$ cat src/rtl/hilo_divider_if.sv
// Request/result handshake between the ALU execute stage and the HI/LO divider.
// The ALU is the master; the divider is the slave.
interface hilo_divider_if #(
  parameter int WIDTH = 32
);
  logic [WIDTH-1:0]   a;
  logic [WIDTH-1:0]   b;
  logic               sign;
  logic               opn_valid;
  logic               res_ready;
  logic               res_valid;
  logic [2*WIDTH-1:0] result;

  modport master (
    output a,
    output b,
    output sign,
    output opn_valid,
    output res_ready,
    input  res_valid,
    input  result
  );

  modport slave (
    input  a,
    input  b,
    input  sign,
    input  opn_valid,
    input  res_ready,
    output res_valid,
    output result
  );
endinterface

$ cat src/rtl/hilo_divider.sv
// Radix-2 restoring divider for DIV/DIVU: one quotient bit per cycle, result held
// as {remainder, quotient} until the ALU takes it for HI/LO.
module hilo_divider #(
  parameter int WIDTH = 32
) (
  input logic           clk,
  input logic           rst,
  hilo_divider_if.slave bus
);

  localparam int CW = $clog2(WIDTH);

  typedef enum logic [1:0] {
    IDLE,
    BUSY,
    DONE
  } state_t;

  state_t             r_state;
  state_t             w_nextState;

  logic [WIDTH-1:0]   r_divisor;
  logic [WIDTH-1:0]   r_quo;
  logic [WIDTH-1:0]   r_rawA;
  logic [WIDTH:0]     r_rem;
  logic [CW-1:0]      r_count;
  logic               r_negQ;
  logic               r_negR;
  logic               r_divZero;
  logic [2*WIDTH-1:0] r_result;

  logic [WIDTH-1:0]   w_absA;
  logic [WIDTH-1:0]   w_absB;
  logic [WIDTH:0]     w_shifted;
  logic [WIDTH:0]     w_diff;
  logic               w_fits;
  logic [WIDTH:0]     w_nextRem;
  logic [WIDTH-1:0]   w_nextQuo;
  logic [WIDTH-1:0]   w_finalQ;
  logic [WIDTH-1:0]   w_finalR;
  logic               w_lastIter;

  // Operand magnitudes are only taken for signed requests.
  assign w_absA = (bus.sign && bus.a[WIDTH-1]) ? -bus.a : bus.a;
  assign w_absB = (bus.sign && bus.b[WIDTH-1]) ? -bus.b : bus.b;

  // The dividend shifts out of r_quo into the remainder while quotient bits shift in.
  assign w_shifted  = {r_rem[WIDTH-1:0], r_quo[WIDTH-1]};
  assign w_diff     = w_shifted - {1'b0, r_divisor};
  assign w_fits     = ~w_diff[WIDTH];
  assign w_nextRem  = w_fits ? w_diff : w_shifted;
  assign w_nextQuo  = {r_quo[WIDTH-2:0], w_fits};
  assign w_lastIter = (r_count == CW'(WIDTH - 1));

  assign w_finalQ = r_negQ ? -w_nextQuo : w_nextQuo;
  assign w_finalR = r_negR ? -w_nextRem[WIDTH-1:0] : w_nextRem[WIDTH-1:0];

  always_ff @(posedge clk or posedge rst) begin
    if (rst) begin
      r_state <= IDLE;
    end else begin
      r_state <= w_nextState;
    end
  end

  // A transfer wins over an abort when both could apply in DONE.
  always_comb begin
    w_nextState = r_state;
    case (r_state)
      IDLE: begin
        if (bus.opn_valid) begin
          w_nextState = BUSY;
        end
      end
      BUSY: begin
        if (!bus.opn_valid) begin
          w_nextState = IDLE;
        end else if (w_lastIter) begin
          w_nextState = DONE;
        end
      end
      DONE: begin
        if (bus.res_ready || !bus.opn_valid) begin
          w_nextState = IDLE;
        end
      end
      default: w_nextState = IDLE;
    endcase
  end

  always_ff @(posedge clk or posedge rst) begin
    if (rst) begin
      r_divisor <= '0;
      r_quo     <= '0;
      r_rawA    <= '0;
      r_rem     <= '0;
      r_count   <= '0;
      r_negQ    <= 1'b0;
      r_negR    <= 1'b0;
      r_divZero <= 1'b0;
      r_result  <= '0;
    end else begin
      case (r_state)
        IDLE: begin
          if (bus.opn_valid) begin
            r_divisor <= w_absB;
            r_quo     <= w_absA;
            r_rawA    <= bus.a;
            r_rem     <= '0;
            r_count   <= '0;
            r_negQ    <= bus.sign & (bus.a[WIDTH-1] ^ bus.b[WIDTH-1]);
            r_negR    <= bus.sign & bus.a[WIDTH-1];
            r_divZero <= (bus.b == '0);
          end
        end
        BUSY: begin
          if (bus.opn_valid) begin
            r_rem   <= w_nextRem;
            r_quo   <= w_nextQuo;
            r_count <= r_count + CW'(1);
            // Divide by zero keeps the normal latency but reports {a, all ones}.
            if (w_lastIter) begin
              r_result <= r_divZero ? {r_rawA, {WIDTH{1'b1}}} : {w_finalR, w_finalQ};
            end
          end
        end
        default: begin
        end
      endcase
    end
  end

  assign bus.res_valid = (r_state == DONE);
  assign bus.result    = r_result;

endmodule

$ cat src/flat_wrapper.sv
// flat-port wrapper written by rule: the top's interface ports become plain ports
module hilo_divider_flat 
#(
  parameter int WIDTH = 32
)
  (clk, rst, bus_a, bus_b, bus_sign, bus_opn_valid, bus_res_ready, bus_res_valid, bus_result);
  hilo_divider_if #(.WIDTH(WIDTH)) bus_i ();
  input logic clk;
  input logic rst;
  input wire logic [$bits(bus_i.a)-1:0] bus_a;
  input wire logic [$bits(bus_i.b)-1:0] bus_b;
  input wire logic [$bits(bus_i.sign)-1:0] bus_sign;
  input wire logic [$bits(bus_i.opn_valid)-1:0] bus_opn_valid;
  input wire logic [$bits(bus_i.res_ready)-1:0] bus_res_ready;
  output wire logic [$bits(bus_i.res_valid)-1:0] bus_res_valid;
  output wire logic [$bits(bus_i.result)-1:0] bus_result;
  assign bus_i.a = bus_a;
  assign bus_i.b = bus_b;
  assign bus_i.sign = bus_sign;
  assign bus_i.opn_valid = bus_opn_valid;
  assign bus_i.res_ready = bus_res_ready;
  assign bus_res_valid = bus_i.res_valid;
  assign bus_result = bus_i.result;
  hilo_divider #(.WIDTH(WIDTH)) u_core (.clk(clk), .rst(rst), .bus(bus_i));
endmodule
$ cat config.mk
export PLATFORM = asap7
export DESIGN_NAME = hilo_divider_flat
export DESIGN_NICKNAME = d
export VERILOG_FILES = /design/src/rtl/hilo_divider_if.sv /design/src/rtl/hilo_divider.sv /design/src/flat_wrapper.sv
export SDC_FILE = /design/constraint.sdc
export NUM_CORES = 1
export LEC_CHECK = 0
export ABC_AREA = 1
export BUFFER_PORTS_ARGS = -buffer_cell BUFx3_ASAP7_75t_R
export CAP_MARGIN = 0
export CORE_ASPECT_RATIO = 0.75
export CORE_MARGIN = 2
export CORE_UTILIZATION = 30
export CORNER = TC
export DETAILED_ROUTE_END_ITERATION = 10
export PLACE_DENSITY = 0.45
export SLEW_MARGIN = 5
export SYNTH_ARGS = -nofsm -noshare
export SYNTH_HDL_FRONTEND = slang
export SYNTH_SLANG_ARGS = --single-unit
$ cat constraint.sdc
# times in ps, capacitances in fF
create_clock -name clk -period 1170 [get_ports clk]
set_input_delay 58.5 -clock clk [delete_from_list [all_inputs] [get_ports clk]]
set_output_delay 58.5 -clock clk [all_outputs]
set_load 0.5 [all_outputs]
; ---- After elaboration in Yosys (flattened, before gate mapping)
; Cells that the tools add are included.
[totals]
ff_bits = 202
output_inout_bits = 65
word_cells = 58
[op_classes]
n_addsub = 6
eq_ne = 7
muxes = 20
bitwise_logic = 4
n_reduce_logical = 11
[op_table]
columns = cell, n
row1 = two-way mux 32 bit, 9
row2 = negation 32 bit, 4
row3 = one-hot mux 32 bit (2 select lines), 2
row4 = two-way mux 64 bit, 1
row5 = subtractor 33 x 32 -> 33 bit, 1
row6 = zero test 32 bit, 1
row7 = two-way mux 5 bit, 2
row8 = one-hot mux 5 bit (2 select lines), 1
row9 = AND reduction 3 bit, 3
row10 = two-way mux 2 bit, 4
row11 = one-hot mux 2 bit (3 select lines), 1
row12 = "adder 5 x 1 -> 5 bit, second input constant", 1
row13 = "== test 5 bit, second input constant", 1
row14 = "!= test 2 bit, second input constant", 2
row15 = "!= test 3 x 2 -> 1 bit, second input constant", 1
row16 = bitwise AND 1 bit, 2
row17 = "== test 2 x 1 -> 1 bit, second input constant", 1
row18 = "== test 2 bit, second input constant", 1
row19 = logical AND 1 bit, 2
row20 = zero test 2 bit, 1
row21 = "!= test 2 x 1 -> 1 bit, second input constant", 1
row22 = AND reduction 2 bit, 1
row23 = nonzero test 2 bit, 1
row24 = zero test 1 bit, 1
row25 = other kinds (3), 3

; ---- Logic depth before layout (Yosys ltp)
[depth]
word_depth = 5
ltp_mapped = 22
ltp_nobuf = 22

; ---- Least setup slack after synthesis
; OpenSTA, ideal clock, no wires.
[synth_path]
kind = reg-to-reg
startpoint = reg u_core.r_quo[31]
endpoint = reg u_core.r_result[43], in the netlist u_core.bus.result[43]
setup_ps = 27.1
t_arrival_ps = 538.1
required_time_ps = 1142.9
path_slack_ps = 604.8
stages_incl_launch_ff = 21
period_less_slack_ps = 565.2
cell_sequence = DFFASRHQNx1 INVx1 NOR2x1 FAx1 INVx1 NOR2x1 OAI21x1 OAI21x1 AOI21x1 OAI21x1 NAND2x2 BUFx12f AOI21x1 NOR2x1 NAND2x1 NOR2x1 NAND3x1 OAI21x1 XOR2x2 NOR2x1 OAI22x1
[synth_via]
elab_chain_len = 5
[synth_lines]
columns = element, line_no
row1 = "start, declared", hilo_divider.sv:23  ; logic [WIDTH-1:0] r_quo;
row2 = "start signal, assigned", hilo_divider.sv:107  ; r_quo <= w_absA;
row3 = "start signal, assigned", hilo_divider.sv:119  ; r_quo <= w_nextQuo;
row4 = subtractor 33 x 32 -> 33 bit, hilo_divider.sv:49  ; assign w_diff = w_shifted - {1'b0, r_divisor};
row5 = two-way mux 32 bit (*), hilo_divider.sv:51  ; assign w_nextRem = w_fits ? w_diff : w_shifted;
row6 = negation 32 bit, hilo_divider.sv:56  ; assign w_finalR = r_negR ? -w_nextRem[WIDTH-1:0] : w_nextRem[WIDTH-1:0];
row7 = two-way mux 32 bit (*), hilo_divider.sv:56
row8 = two-way mux 64 bit (*), hilo_divider.sv:123  ; r_result <= r_divZero ? {r_rawA, {WIDTH{1'b1}}} : {w_finalR, w_finalQ};
row9 = "end signal, assigned", hilo_divider.sv:123
row10 = "end, declared", hilo_divider.sv:30  ; logic [2*WIDTH-1:0] r_result;
; Mark *: on every way between the ends. The rest lies on a longest branch, timed or not.
; A chain may end at the register's enable or synchronous reset.

; ---- Worst setup path in the final report
[layout_path]
startpoint = reg u_core.r_state[0]
endpoint = reg u_core.r_result[8], in the netlist u_core.bus.result[8]
[layout_via]
elab_chain_len = 2
[layout_lines]
columns = element, line_no
row1 = "start, declared", hilo_divider.sv:19  ; state_t r_state;
row2 = "start signal, assigned", hilo_divider.sv:62  ; r_state <= w_nextState;
row3 = == test 2 x 1 -> 1 bit, hilo_divider.sv:103  ; case (r_state)
row4 = AND reduction 3 bit (no line), --
; No other way between the ends.

==> summary.md <==
| Metric | Value |
|---|---|
| Outcome | finished clean |
| Vias | 18.4k |
| Syn. warnings | 1 |
| Final setup TNS | 0 ps |
| CTS Buf Count | 15 |
| CP max stage cell | INVx1 |
| End of the worst hold path | u_core.r_divisor[27]$_DFFE_PP0P_ |
| Crit Path Class | reg -> reg |
| PnR worst setup slack | 424 ps |
| Final Hold Viols | 0 |
| Seq/Total Area, Yosys | 0.313 |
| Multi-input logic area | 149 sq um |
| Synth Register Bits | 202 |
| Peak VDD IR | 1310 uV |
| Vias in the first global route | 16.5k |
| Slew Viols, Final | 0 |
| Total power | 994 uW |
| Worst-path maximum fanout | 33 |
| Post-layout utilization of the core | 0.344 |
| Die Span X | 37.0 microns |
| Final min period | 746 ps |
| First-pass GRT wire length | 10200 microns |
| Fmax | 1340 MHz |
| Root Buffer Master | BUFx8 |
| M2 Routed Length | 3290 microns |
| Gp weighted congestion | 0.578 |
| Post-CTS setup buffer count | 0 |
| GR Overflow Total | 0 |
| Slew @ Worst Pin | 248 ps |
| FP Rows | 90 |
| WP data required | 1245 ps |
| Top cell type's share of synthesized area | 0.313 |
| Bufs on Longest Clock Path | 3 |
| Leak pwr | 215 nW |
| Dpl cells | 2453 |
| WL M4 | 547 microns |
| Share of layout cells above drive strength 1 | 0.216 |
| Max stage delay on crit path | 112 ps |
| WHS | 6.07 ps |
| Routed M3 length | 2940 microns |
| RSZ-0062 raised after global routing | no |
| Fillcell total | 3998 |
| Storage element area | 76.6 sq um |
| H-tree depth | 1 |
| Total Routed Length | 6970 microns |
| Pre-CTS WS | 426 ps |
| Top cell type by total area after synthesis | DFFASRHQNx1 |
| Reg2Reg Setup Slack | 424 ps |
| Reg2Reg Depth | 11 |
| Max Clock Skew | 7.81 ps |
| Setup Viol. Count Final | 0 |
| Count leader, synth | INVx1 |
| Final worst path period share | 0.638 |
| CP Launch Type | flip-flop |
| HP Class | in -> reg |
| Via density | 7.31 |
| CTS tree | done |
| DR pass1 iterations | 4 |
| CP endpoint kind | flip-flop |
| Worst-skew pair later-pin latency | 85 ps |
| Final Cell Area | 275 sq um |
| Synth unique cells | 40 |
| Total GRT Usage | 0.0766 |
| Worst-path clk slew | 16 ps |
| Top Layer Used | M5 |
| Post-synth ARST share | 1.00 |
| Largest cells by area after synthesis | DFFASRHQNx1, NOR2x1, OAI21x1 |
| Die Y | 28.7 microns |
| Initial DRC Count | 289 |
| Pwr dens | 3620 nW/um^2 |
| Final Non-Filler Cells | 2516 |
| Dpl cell area | 266 sq um |
| Die area | 1060 sq um |
| R2r startpoint | u_core.r_state[0]$_DFFE_PP0P_ |
| Fin nets | 2353 |
| Critical-path cell list | INVx1 -> AND3x1 -> BUFx3 -> INVx1 -> NOR2x1 -> BUFx3 -> AND2x2 -> INVx1 -> BUFx3 -> AO21x1 -> OA22x2 |
| Clk sinks | 202 |
| Synth Instances | 1960 |
| I/O Buffers | 133 |
| Largest net degree at the start of global routing | 92 |
| Reg-to-reg endpoint | u_core.bus.result[8]$_DFFE_PP0P_ |
| Ports | 134 |
| Mapped cell area | 244 sq um |
| Initial Util | 0.306 |
| Startpoint of the worst hold path | bus_b[27] |
| Main synth FF type | DFFASRHQNx1 |
| Core ar. | 799 sq um |
| Slew margin rel. | 0.224 |
| CP arrival | 821 ps |
| Number of diodes | 0 |
| WHS Path Cells | 3 |
| Synth-to-layout area growth | 12.4% |
| Wire per inst | 2.77 microns |
| Top delay family on crit path | buffers and inverters |
| Residual DRC | 0 |
| Commonest cells post-synth | INVx1, NOR2x1, NAND2x1, DFFASRHQNx1, AO21x1 |
| Final ANT Viol Nets | 0 |
| Mapped Avg Cell Area | 0.125 sq um |
| Max-Cap Viols | 0 |
| DP HPWL | 5480 microns |
| Buf+Inv Stages, Crit Path | 6 |
-- cell usage in the layout (no fill, tap or decap), types with 4 or more instances in the layout --
| cell type | synthesis | layout |
|---|---|---|
| XOR2x2 | 93 | 93 |
| BUFx16f | 0 | 12 |
| INVx4 | 0 | 4 |
| OA21x2 | 50 | 50 |
| NOR2x1 | 231 | 231 |
| TIEHIx1 | 1 | 202 |
| OAI21x1 | 163 | 163 |
| AO21x1 | 195 | 195 |
| AO22x1 | 45 | 45 |
| OR4x1 | 8 | 8 |
| OR2x2 | 17 | 17 |
| OA22x2 | 8 | 8 |
| INVx2 | 2 | 4 |
| INVx1 | 273 | 269 |
| BUFx3 | 6 | 144 |
| OAI22x1 | 24 | 24 |
| OR3x1 | 11 | 11 |
| AND2x2 | 60 | 60 |
| NAND2x1 | 217 | 217 |
| NOR2x2 | 11 | 11 |
| AOI21x1 | 141 | 141 |
| NAND2x2 | 13 | 13 |
| AND3x1 | 39 | 39 |
| DFFASRHQNx1 | 202 | 202 |
| AND4x1 | 7 | 7 |
| XNOR2x2 | 24 | 24 |
| NAND3x1 | 15 | 15 |
| AOI22x1 | 16 | 16 |
| BUFx2 | 66 | 42 |
-- worst reg2reg max path, delay by kind of cell (launching register included) --
kind                   cells  stage delay (ps)
AND/OR/NAND/NOR            3              203
flip-flops                 1              102
buffers and inverters      6              356
AO/OA/AOI/OAI              2               78
-- worst max-delay path by stage --
| stage | from | to | slack (ps) | cells after the start |
|---|---|---|---|---|
| 6_report | u_core.r_state[0]$_DFFE_PP0P_ | u_core.bus.result[8]$_DFFE_PP0P_ | 424 | 11 |
| 3_3_place_gp | u_core.r_state[0]$_DFFE_PP0P_ | u_core.bus.result[33]$_DFFE_PP0P_ | 423 | 11 |
| 3_5_place_dp | u_core.r_state[0]$_DFFE_PP0P_ | u_core.bus.result[33]$_DFFE_PP0P_ | 426 | 11 |
| 2_1_floorplan | rst | u_core.bus.result[0]$_DFFE_PP0P_ | 558 | 1 |
| 4_1_cts | u_core.r_state[0]$_DFFE_PP0P_ | u_core.bus.result[8]$_DFFE_PP0P_ | 424 | 11 |
| 5_1_grt | u_core.r_state[0]$_DFFE_PP0P_ | u_core.bus.result[8]$_DFFE_PP0P_ | 396 | 11 |
-- per-layer routing --
layer | track usage | up-vias
M1 | - | 6828
M7 | 0 | -
M6 | 0 | 0
M5 | 0.0123 | 0
M3 | 0.134 | 800
M2 | 0.210 | 10700
M4 | 0.0197 | 115
-- cells by family (layout without fill, tap and decap cells) --
family,after synthesis,count (layout),share of synthesized area
AO/OA/AOI/OAI,647,647,0.291
XOR/XNOR,118,118,0.0775
adder cells (fa/ha/maj),1,1,0.000835
buffers and inverters,354,483,0.0759
flip-flops,202,202,0.313
other,1,202,0.000179
AND/OR/NAND/NOR,637,637,0.241
-- power breakdown --
group	internal, mW	switching (mW)
Combinational	0.232	0.366
Sequential	0.187	0.0402
Clock	0.0854	0.0825
-- state kept, by name, indices dropped and copies added (netlist names) --
signal and flops:
u_core.bus.result 64, u_core.r_state 2, u_core.r_divZero 1, u_core.r_negR 1
u_core.r_rawA 32, u_core.r_quo 32, u_core.r_count 5, u_core.r_negQ 1
u_core.r_divisor 32, u_core.r_rem 32
-- cell type report --
class / count / share of cell area
Multi-Input combinational cell: 1403 / 0.543
Tie cell: 202 / 0.0322
Sequential cell: 202 / 0.279
Inverter: 275 / 0.0443
Timing Repair Buffer: 184 / 0.0581
Tap cell: 226 / 0.0240
Clock inverter: 5 / 0.00260
Clock buffer: 19 / 0.0170
-- what timing repair did --
action                                 4_1_cts  5_1_grt
endpoints found under the hold margin       37        3
resized for setup                            0        0
hold buffers                                37        1
Note: power is estimated with default switching activity, not from simulation.
